$ cat src/rtl/branch_direction_predictor_pkg.sv
// Shared types and constants for the branch direction predictor:
// counter encoding, default geometry, FIFO entry layout and the
// saturating-counter update rule.
package bp_pkg;

    typedef logic [1:0] ctr_t;

    localparam ctr_t SNT = 2'b00;  // strongly not-taken
    localparam ctr_t WNT = 2'b01;  // weakly not-taken
    localparam ctr_t WT  = 2'b10;  // weakly taken
    localparam ctr_t ST  = 2'b11;  // strongly taken

    localparam int   INDEX_BITS_DEFAULT  = 6;
    localparam int   QUEUE_DEPTH_DEFAULT = 3;
    localparam ctr_t CTR_RESET_DEFAULT   = WNT;

    // One in-flight branch: the table index it was predicted from and
    // the direction that was predicted.
    typedef struct packed {
        logic [INDEX_BITS_DEFAULT-1:0] idx;
        logic                          pred;
    } bp_entry_t;

    // Move a counter one step toward the resolved outcome, saturating at
    // ST for taken and SNT for not-taken.
    function automatic ctr_t ctr_train(input ctr_t c, input logic taken);
        ctr_t r;
        r = c;
        if (taken && c != ST) begin
            r = c + 2'd1;
        end else if (!taken && c != SNT) begin
            r = c - 2'd1;
        end
        return r;
    endfunction

endpackage

$ cat src/rtl/branch_direction_predictor_if.sv
// Fetch/queue-facing signal bundle of the branch direction predictor.
// master = fetch and resolution logic, slave = the predictor.
interface branch_direction_predictor_if;
    logic        stall;
    logic [15:0] pc;
    logic        is_branch;
    logic [15:0] branch_target;
    logic        prediction_in;
    logic [15:0] mispredict_address_in;
    logic        load;
    logic [15:0] predicted_pc;
    logic        full;
    logic        update;
    logic        correct;

    modport master (
        output stall, pc, is_branch, branch_target, update, correct,
        input  prediction_in, mispredict_address_in, load, predicted_pc, full
    );

    modport slave (
        input  stall, pc, is_branch, branch_target, update, correct,
        output prediction_in, mispredict_address_in, load, predicted_pc, full
    );
endinterface

$ cat src/rtl/bp_sat_counter_table.sv
// Table of 2-bit saturating counters: one write port (training) and two
// combinational read ports (fetch lookup and head-of-FIFO training read).
module bp_sat_counter_table
    import bp_pkg::*;
#(
    parameter int   INDEX_BITS = INDEX_BITS_DEFAULT,
    parameter ctr_t CTR_RESET  = CTR_RESET_DEFAULT
) (
    input  logic                  clk,
    input  logic                  rst,
    input  logic [INDEX_BITS-1:0] lookup_idx,
    output ctr_t                  lookup_ctr,
    input  logic [INDEX_BITS-1:0] train_idx,
    output ctr_t                  train_ctr,
    input  logic                  wr_en,
    input  logic [INDEX_BITS-1:0] wr_idx,
    input  ctr_t                  wr_ctr
);

    localparam int ENTRIES = 1 << INDEX_BITS;

    ctr_t table_q [ENTRIES];

    // Counter storage: every entry returns to CTR_RESET on reset so the
    // predictor restarts from a known bias; one counter written per cycle.
    always_ff @(posedge clk or posedge rst) begin
        if (rst) begin
            for (int i = 0; i < ENTRIES; i++) begin
                table_q[i] <= CTR_RESET;
            end
        end else if (wr_en) begin
            table_q[wr_idx] <= wr_ctr;
        end
    end

    // Reads see the registered table, so a same-cycle write is not visible.
    assign lookup_ctr = table_q[lookup_idx];
    assign train_ctr  = table_q[train_idx];

endmodule

$ cat src/rtl/branch_direction_predictor.sv
// Fetch-stage 2-bit saturating-counter direction predictor. Drives the
// downstream branch queue (prediction_in, mispredict_address_in, load) and
// trains on the queue's update/correct resolution pulses, keeping a private
// in-order FIFO of {idx, pred} that mirrors the queue occupancy.
// Optional: define BRANCH_PREDICTOR_GSHARE_EN to XOR a global history
// register into the table index. Define ASSERT_ON to flag update pulses
// that arrive with nothing in flight.
module branch_direction_predictor
    import bp_pkg::*;
#(
    parameter int   INDEX_BITS  = INDEX_BITS_DEFAULT,
    parameter int   QUEUE_DEPTH = QUEUE_DEPTH_DEFAULT,
    parameter ctr_t CTR_RESET   = CTR_RESET_DEFAULT
) (
    input  logic                         clk,
    input  logic                         rst,
    branch_direction_predictor_if.slave  bus
);

    localparam int                CW      = $clog2(QUEUE_DEPTH + 1);
    localparam logic [CW-1:0]     DEPTH_C = CW'(QUEUE_DEPTH);

    logic [INDEX_BITS-1:0] lookup_idx;
    ctr_t                  lookup_ctr;
    ctr_t                  head_ctr;
    logic                  taken;
    logic [15:0]           pc_plus2;

    bp_entry_t             fifo     [QUEUE_DEPTH];
    bp_entry_t             fifo_nxt [QUEUE_DEPTH];
    logic [CW-1:0]         count;
    logic [CW-1:0]         wr_slot;

    logic                  pop;
    logic                  mispredict;
    logic                  train_en;
    logic                  do_pop;
    logic                  do_push;
    logic                  flush;
    logic                  outcome;
    bp_entry_t             new_entry;

`ifdef BRANCH_PREDICTOR_GSHARE_EN
    logic [INDEX_BITS-1:0] ghr;

    // Global history: newest resolved outcome enters at the LSB.
    always_ff @(posedge clk or posedge rst) begin
        if (rst) begin
            ghr <= '0;
        end else if (train_en) begin
            ghr <= {ghr[INDEX_BITS-2:0], outcome};
        end
    end

    assign lookup_idx = bus.pc[INDEX_BITS:1] ^ ghr;
`else
    // PCs are 2-byte aligned, so bit 0 carries no information.
    assign lookup_idx = bus.pc[INDEX_BITS:1];
`endif

    bp_sat_counter_table #(
        .INDEX_BITS (INDEX_BITS),
        .CTR_RESET  (CTR_RESET)
    ) u_table (
        .clk        (clk),
        .rst        (rst),
        .lookup_idx (lookup_idx),
        .lookup_ctr (lookup_ctr),
        .train_idx  (fifo[0].idx),
        .train_ctr  (head_ctr),
        .wr_en      (train_en),
        .wr_idx     (fifo[0].idx),
        .wr_ctr     (ctr_train(head_ctr, outcome))
    );

    // Zero-latency lookup and the resolution controls.
    assign taken      = lookup_ctr[1];
    assign pc_plus2   = bus.pc + 16'd2;
    assign pop        = bus.update & bus.correct & ~bus.stall;
    assign mispredict = bus.update & ~bus.correct & ~bus.stall;
    // An update with nothing in flight is ignored entirely.
    assign train_en   = bus.update & ~bus.stall & (count != '0);
    assign do_pop     = train_en & bus.correct;
    assign flush      = train_en & ~bus.correct;
    assign outcome    = bus.correct ? fifo[0].pred : ~fifo[0].pred;
    assign new_entry  = '{idx: lookup_idx, pred: taken};
    assign wr_slot    = do_pop ? count - 1'b1 : count;

    assign bus.full                  = (count == DEPTH_C);
    assign bus.prediction_in         = bus.is_branch & taken;
    assign bus.mispredict_address_in = taken ? pc_plus2 : bus.branch_target;
    assign bus.predicted_pc          = (bus.is_branch & taken) ? bus.branch_target : pc_plus2;
    // A redirect on mispredict means the current fetch is discarded.
    assign bus.load = bus.is_branch & ~bus.stall & (~bus.full | pop) & ~mispredict;
    assign do_push  = bus.load;

    // FIFO payload next state: shift down on pop, then write the new branch
    // behind the surviving entries.
    always_comb begin
        // NOTE: every target gets its default first so no path can infer a
        // latch; blocking '=' here, non-blocking '<=' only in always_ff.
        for (int i = 0; i < QUEUE_DEPTH; i++) begin
            fifo_nxt[i] = fifo[i];
        end
        if (do_pop) begin
            for (int i = 0; i < QUEUE_DEPTH - 1; i++) begin
                fifo_nxt[i] = fifo[i + 1];
            end
        end
        if (do_push) begin
            fifo_nxt[wr_slot] = new_entry;
        end
    end

    // FIFO payload register.
    always_ff @(posedge clk) begin
        // NOTE: payload has no reset; count alone decides which slots are
        // valid, so stale contents are never observed.
        for (int i = 0; i < QUEUE_DEPTH; i++) begin
            fifo[i] <= fifo_nxt[i];
        end
    end

    // Occupancy: flush on mispredict, otherwise track push/pop balance.
    always_ff @(posedge clk or posedge rst) begin
        if (rst) begin
            count <= '0;
        end else if (flush) begin
            count <= '0;
        end else if (do_push && !do_pop) begin
            count <= count + 1'b1;
        end else if (do_pop && !do_push) begin
            count <= count - 1'b1;
        end
    end

`ifdef ASSERT_ON
    a_update_nonempty : assert property (
        @(posedge clk) disable iff (rst)
        (bus.update && !bus.stall) |-> (count != '0)
    ) else $error("update with no branch in flight");
`endif

endmodule

$ cat src/flat_wrapper.sv
// flat-port wrapper written by rule: the top's interface ports become plain ports
module branch_direction_predictor_flat import bp_pkg::*;
#(
    parameter int   INDEX_BITS  = INDEX_BITS_DEFAULT,
    parameter int   QUEUE_DEPTH = QUEUE_DEPTH_DEFAULT,
    parameter ctr_t CTR_RESET   = CTR_RESET_DEFAULT
)
  (clk, rst, bus_stall, bus_pc, bus_is_branch, bus_branch_target, bus_update, bus_correct, bus_prediction_in, bus_mispredict_address_in, bus_load, bus_predicted_pc, bus_full);
  branch_direction_predictor_if bus_i ();
  input  logic clk;
  input  logic rst;
  input wire logic [$bits(bus_i.stall)-1:0] bus_stall;
  input wire logic [$bits(bus_i.pc)-1:0] bus_pc;
  input wire logic [$bits(bus_i.is_branch)-1:0] bus_is_branch;
  input wire logic [$bits(bus_i.branch_target)-1:0] bus_branch_target;
  input wire logic [$bits(bus_i.update)-1:0] bus_update;
  input wire logic [$bits(bus_i.correct)-1:0] bus_correct;
  output wire logic [$bits(bus_i.prediction_in)-1:0] bus_prediction_in;
  output wire logic [$bits(bus_i.mispredict_address_in)-1:0] bus_mispredict_address_in;
  output wire logic [$bits(bus_i.load)-1:0] bus_load;
  output wire logic [$bits(bus_i.predicted_pc)-1:0] bus_predicted_pc;
  output wire logic [$bits(bus_i.full)-1:0] bus_full;
  assign bus_i.stall = bus_stall;
  assign bus_i.pc = bus_pc;
  assign bus_i.is_branch = bus_is_branch;
  assign bus_i.branch_target = bus_branch_target;
  assign bus_i.update = bus_update;
  assign bus_i.correct = bus_correct;
  assign bus_prediction_in = bus_i.prediction_in;
  assign bus_mispredict_address_in = bus_i.mispredict_address_in;
  assign bus_load = bus_i.load;
  assign bus_predicted_pc = bus_i.predicted_pc;
  assign bus_full = bus_i.full;
  branch_direction_predictor #(.INDEX_BITS(INDEX_BITS), .QUEUE_DEPTH(QUEUE_DEPTH), .CTR_RESET(CTR_RESET)) u_core (.clk(clk), .rst(rst), .bus(bus_i));
endmodule
$ cat config.mk
export PLATFORM = ihp-sg13g2
export DESIGN_NAME = branch_direction_predictor_flat
export DESIGN_NICKNAME = d
export VERILOG_FILES = /design/src/rtl/branch_direction_predictor_pkg.sv /design/src/rtl/branch_direction_predictor_if.sv /design/src/rtl/bp_sat_counter_table.sv /design/src/rtl/branch_direction_predictor.sv /design/src/flat_wrapper.sv
export SDC_FILE = /design/constraint.sdc
export NUM_CORES = 1
export LEC_CHECK = 0
export BUFFER_PORTS_ARGS = -buffer_cell sg13g2_buf_2
export CORE_UTILIZATION = 55
export CTS_CLUSTER_DIAMETER = 50
export DETAILED_ROUTE_END_ITERATION = 8
export HOLD_SLACK_MARGIN = 0.12
export MAX_ROUTING_LAYER = Metal4
export PLACE_DENSITY = 0.78
export SLEW_MARGIN = 20
export SYNTH_ARGS = -nofsm -noshare
export SYNTH_HDL_FRONTEND = slang
export SYNTH_HIERARCHICAL = 1
export SYNTH_SLANG_ARGS = --single-unit
$ cat constraint.sdc
create_clock -name clk -period 2.5 [get_ports clk]
set_input_delay 0 -clock clk [delete_from_list [all_inputs] [get_ports clk]]
set_output_delay 0 -clock clk [all_outputs]
set_load 0.02 [all_outputs]
==> results of run 1 <==
## cell usage in the layout (no fill, tap or decap), drive strengths merged, types with 4 or more instances in the layout
| master | n |
|---|---|
| tiehi | 21 |
| nor2b | 12 |
| mux4 | 50 |
| buf | 220 |
| or2 | 4 |
| nand3 | 15 |
| nand2 | 40 |
| o21ai | 25 |
| and2 | 8 |
| a21oi | 72 |
| dlygate4sd3 | 11 |
| mux2 | 127 |
| nor3 | 6 |
| inv | 26 |
| and4 | 4 |
| nor2 | 122 |
| nand2b | 15 |
| nand4 | 17 |
| dfrbpq | 151 |
| xor2 | 13 |
## state kept, by name, indices dropped and copies added (netlist names)
signal	flops
u_core/count	2
u_core/fifo	21
u_core/u_table/table_q	128
## per-stage QoR
step	total power, mW	hold WS [ps]	area [um2]
after floorplan	7.71	111	16400
after global placement	8.32	210	16700
after detailed placement	8.40	214	16700
after CTS	11.2	136	18400
after global routing	11.7	162	18400
final	11.2	158	18400
## final timing paths
path	start	end	slack, ps
max in group asynchronous	rst	u_core/u_table/table_q[65]	1250
worst max-delay path	bus_pc[1]	bus_predicted_pc[7]	130
worst min register to register	u_core/u_table/table_q[124]	u_core/u_table/table_q[124]	290
min in group asynchronous	rst	u_core/count[0]	250
worst max register to register	u_core/fifo[0][1]	u_core/u_table/table_q[126]	200
worst min-delay path	bus_pc[3]	u_core/fifo[0][17]	160
## power by group through the flow
stage               clock (mW)  combinational [mW]  sequential [mW]
global route              2.88                3.79             5.04
floorplan                    0                2.90             4.81
detailed placement           0                3.41             4.99
global placement             0                3.35             4.97
finish                    2.75                3.51             4.97
CTS                       2.76                3.48             4.97
## layer usage
layer	track usage	part of all wire
Metal3	0.150	0.45
Metal5	-	0
Metal4	0.00281	0.037
Metal2	0.238	0.52
## area by class of cell
| type | count | share of cell area |
|---|---|---|
| clock buffer | 49 | 0.0818 |
| sequential | 151 | 0.402 |
| clock inverter | 9 | 0.00266 |
| tie | 21 | 0.00828 |
| inverter | 17 | 0.00523 |
| timing repair buffer | 182 | 0.0892 |
| multi-input combinational | 548 | 0.411 |
## worst register-to-register path, stage by stage (launching register included)
cell,delay (ps)
dfrbpq_1,380
buf_2,230
mux4_1,180
mux2_1,100
or2_1,80
nand4_1,120
nor4_1,330
nand2b_1,120
a21oi_1,120
buf_1,190
buf_1,230
o21ai_1,110
## what timing repair did
item | CTS | global route
hold buffers | 11 | 0
setup endpoints to repair | 0 | 1
endpoints found under the hold margin | 20 | 0
setup buffers | 0 | 0
==> impl_results.md, run 1 <==
* Number of placement rows at 45
* Share of layout cells above drive strength 1 at 0.167
* CTS max path bufs at 3
* Final min period at 2370 ps
* Gp weighted congestion at 0.585
* Metal3 routed WL at 13.5 mm
* First-pass GRT wire length at 46.6 mm
* Cell Count, Final, Fillers Out at 977
* Worst slew pin tran at 568 ps
* FF/Latch Area at 7400 um2
* Port Buffers at 72
* Worst slew margin at 0.774
* Clk pwr share at 0.245
* Clock Pin Slew Worst Setup and Hold Paths at 20 ps
* CORE AREA at 29,100 um2
* Area of the multi-input gates at 7560 um2
* H-tree levels at 5
* Layout Nets at 1,008
* YS warnings at 6
* Crit path depth at 14
* Finished Core Util at 0.631
* DR pass1 iterations at 4
* Routed Antenna Nets at 0
* Dpl ws at 226 ps
* Reg2Reg Depth at 11
* Peak supply drop at 5.92 mV
* Iter 0 DRT Violations at 427
* Critical path arrival at 2370 ps
* Final Hold Fails at 0
* Post-detail-place hpwl at 22.1 mm
* Unrepaired setup endpoints after global routing: yes
* CTS tree: done
* Via density at 6.72
* CP endpoint kind: primary output
* # clock sinks at 151
* NetSw at 3.03 mW
* Startpoint type of the worst setup path: input pin
* Tap Cells at 0
* Avg Cell Area, Syn at 20.7 um2
* Die width at 207 um
* Initial core utilization at 0.556
* TNS Setup at 0 ps
* All-layer global routing usage at 0.132
* Number of global-route vias before repair at 6,644
* Max Slew Vio Count at 0
* Final setup skew at 8.12 ps
* Gr ovfl total at 0
* Req. time, crit path at 2500 ps
* Clock Latency Late Sink at 370 ps
* Cts repair resizes at 0
* Sw frac at 0.270
* Ports at 73
* Tightest Hold Check Type: in2reg
* Max-cap check violation count at 0
* Power Dens Cells at 610 nW/um2
* Post-Syn Area at 16,200 um2
* Failing checks: max-fanout violations
* Initial antenna violation count at 0
* Flop pwr share at 0.442
* PnR worst setup slack at 130 ps
* Cell count after synthesis at 785
* Crit-path cells: dlygate4sd3_1, buf_2, buf_4, mux4_1, mux4_1, or2_1, o21ai_1, a22oi_1, nand2_1, buf_2, buf_1, nor2_1, a21oi_1, buf_2
* Fillers at 1,340
* Buf+Inv Stages, Crit Path at 6
* DIE AREA at 42,700 um2
* Crit-path most repeated cell: buf_2
* Max Fclk at 422 MHz
* Top Family by Delay on Critical Path: buffers and inverters
* Antenna diodes at 0
* Num CTS Buffers at 49
* DR WL Metal4 at 1.11 mm
* Root Buffer: buf_8
* Metal2 wire length at 15.6 mm
* Hold Path Depth at 4
* Logic pwr share at 0.313
* CP Max Fanout at 8
* Max stage delay on crit path at 340 ps
* Crit path kind: in2out
* DP Cell Count at 908
* DIE HEIGHT at 207 um
* WL/cell at 30.9 um
* Max-fanout violation count at 1
* Vias after detailed routing at 6,569
* Finish-stage setup viols at 0
* Slowest-stage cell, CP: dlygate4sd3_1
* Largest net degree at the start of global routing at 17
* Int Pwr at 8.20 mW
* Outcome: finished with violations
* P_leak at 811 nW
* Part of the cycle the worst path needs at 0.948
* Synth-to-layout area growth at 13.4%
* Final wirelength at 30.2 mm
* # DRC at 0
No activity file was read; power rests on OpenSTA's default activity.
==> inputs of run 2 (changes only) <==
- PLACE_DENSITY: 0.78 -> 0.89
- clock period: 2.5 -> 2.1 ns (I/O delays scaled with it)
==> run 2 against run 1 <==
Effect of this change:
- the run still ends with max-fanout violations unresolved
- hold slack improved by 9.2 ps
- critical path depth unchanged
- register-to-register slack got worse by 150 ps
- clock skew is 2.1 ps lower
- wire length rose by 17%
- sequential power increased by 20%
- cell area grew 1.5%
- count of clock-buffer cells in the layout is the same
- power up 25%
- largest cell class unchanged
==> impl_results.md, run 2 (synthesis gave the netlist of run 1 again) <==
* Outcome: finished with violations
* Failing checks: max-fanout violations
* Req. time, crit path at 2340 ps
* DR pass1 iterations at 5
* Root Buffer: buf_8
* All-layer global routing usage at 0.150
* Power Dens Cells at 753 nW/um2
* CP endpoint kind: flip-flop
* Worst slew margin at 0.765
* Buf+Inv Stages, Crit Path at 6
* Finish-stage setup viols at 0
* CTS max path bufs at 3
* Max-cap check violation count at 0
* Final setup skew at 6.05 ps
* Number of global-route vias before repair at 6,798
* Clk pwr share at 0.235
* Finished Core Util at 0.640
* FF/Latch Area at 7400 um2
* WL/cell at 35.8 um
* Vias after detailed routing at 7,091
* CORE AREA at 29,100 um2
* Post-detail-place hpwl at 23.3 mm
* Ports at 73
* Crit-path most repeated cell: buf_4
* Most common cell after layout, fill and taps aside: dfrbpq_1
* Hold Startpoint: bus_pc[5]
* Metal3 routed WL at 14.4 mm
* Metal2 wire length at 17.5 mm
* Gr ovfl total at 0
* Fillers at 1,267
* Final wirelength at 35.3 mm
* Part of the cycle the worst path needs at 0.976
* Peak supply drop at 6.42 mV
* DIE AREA at 42,700 um2
* CP Launch Point: u_core/fifo[0][1]
* Crit-path cells: buf_8, buf_4, mux4_1, nand2b_1, o21ai_1, a221oi_1, nand4_1, buf_4, nand2b_1, a21oi_1, buf_4, buf_8, buf_2, o21ai_1
* R2R Path Start: u_core/fifo[0][1]
* Largest net degree at the start of global routing at 17
* Number of placement rows at 45
* Sw frac at 0.279
* DR WL Metal4 at 3.33 mm
* CP Max Fanout at 8
* Min Hold Slack at 167 ps
* Initial core utilization at 0.556
* Share of layout cells above drive strength 1 at 0.197
* Startpoint type of the worst setup path: flip-flop
* Top Family by Delay on Critical Path: buffers and inverters
* Most flop-heavy register: u_core/u_table/table_q
* # clock sinks at 151
* Pwr Total at 14.1 mW
* Largest regs: u_core/u_table/table_q: 128 flops, u_core/fifo: 21 flops, u_core/count: 2 flops
* Final Hold Fails at 0
* PnR worst setup slack at 50.9 ps
* First-pass GRT wire length at 51.7 mm
* Layout Nets at 1,018
* Die width at 207 um
* Max reg flops at 128
* Slowest-stage cell, CP: dfrbpq_2
* P_leak at 816 nW
* Dpl ws at -9.16 ps
* # DRC at 0
* Max Fclk at 488 MHz
* Worst slew pin tran at 589 ps
* Synth-to-layout area growth at 15.1%
* Final min period at 2050 ps
* Via density at 7.18
* Max-fanout violation count at 1
* Critical path arrival at 2290 ps
* Tightest Hold Check Type: in2reg
* Port Buffers at 72
* Routed Antenna Nets at 0
* Iter 0 DRT Violations at 687
* Crit path kind: reg2reg
* Clock Latency Late Sink at 370 ps
* Tap Cells at 0
* CTS tree: done
* Max stage delay on crit path at 200 ps
* DIE HEIGHT at 207 um
* Antenna diodes at 0
* NetSw at 3.92 mW
* Max Slew Vio Count at 0
* Num CTS Buffers at 49
* Area of the multi-input gates at 7580 um2
* Initial antenna violation count at 0
* H-tree levels at 5
* Logic pwr share at 0.340
* Flop pwr share at 0.425
* Most frequent cells in the layout: dfrbpq_1 (148), mux2_1 (124), nor2_1 (121)
* Unrepaired setup endpoints after global routing: yes
* Gp weighted congestion at 0.585
* Int Pwr at 10.1 mW
* Clock Pin Slew Worst Setup and Hold Paths at 20 ps
[run 2: metrics by stage]
stage          area (um2)  setup TNS [ps]  std cells
2_1_floorplan       16400               0        805
3_3_place_gp        16800               0        910
3_5_place_dp        16800           -9.16        910
4_1_cts             18500               0        979
5_1_grt             18700           -75.4        987
6_report            18700               0        987
[run 2: cell type report]
type | instances | share of cell area
flip-flops and latches | 151 | 0.397
multi-input cells | 548 | 0.406
tie cells | 21 | 0.00816
clock buffers | 49 | 0.0806
inverters | 17 | 0.00525
clock inverters | 9 | 0.00262
repair buffers | 192 | 0.101
[run 2: final timing paths]
path	end	slack, ps	depth (start not counted)
max	u_core/u_table/table_q[120]	50	14
max reg2reg	u_core/u_table/table_q[120]	50	14
min in group asynchronous	u_core/count[0]	280	3
max in group asynchronous	u_core/u_table/table_q[75]	1000	6
min reg2reg	u_core/u_table/table_q[122]	290	2
min	u_core/fifo[0][19]	170	4
[run 2: layer usage]
metal   part of all wire  vias to the layer above  track usage
Metal5                 0                        -            -
Metal4             0.094                        0       0.0111
Metal3              0.41                      428        0.156
Metal2              0.50                     3318        0.282
Metal1                 -                     3345            -
[run 2: what timing repair did]
| action | 4_1_cts | 5_1_grt |
|---|---|---|
| hold endpoints to repair | 23 | 0 |
| hold buffers | 10 | 0 |
| setup buffers | 1 | 8 |
| resized for setup | 3 | 24 |
| endpoints found under the setup margin | 97 | 123 |
| cloned | 0 | 0 |
| pin swaps | 1 | 3 |
[run 2: tightest hold or removal path, stage by stage]
cell and delay (ps):
buf_2 60, buf_1 130, buf_1 170, mux2_1 140
[run 2: power groups by stage]
stage	Sequential, mW	Combinational, mW	Clock (mW)
after detailed placement	5.94	4.23	0
after global routing	6.05	5.06	3.45
after CTS	5.95	4.39	3.30
final	5.98	4.78	3.31
after floorplan	5.72	3.45	0
after global placement	5.91	4.12	0
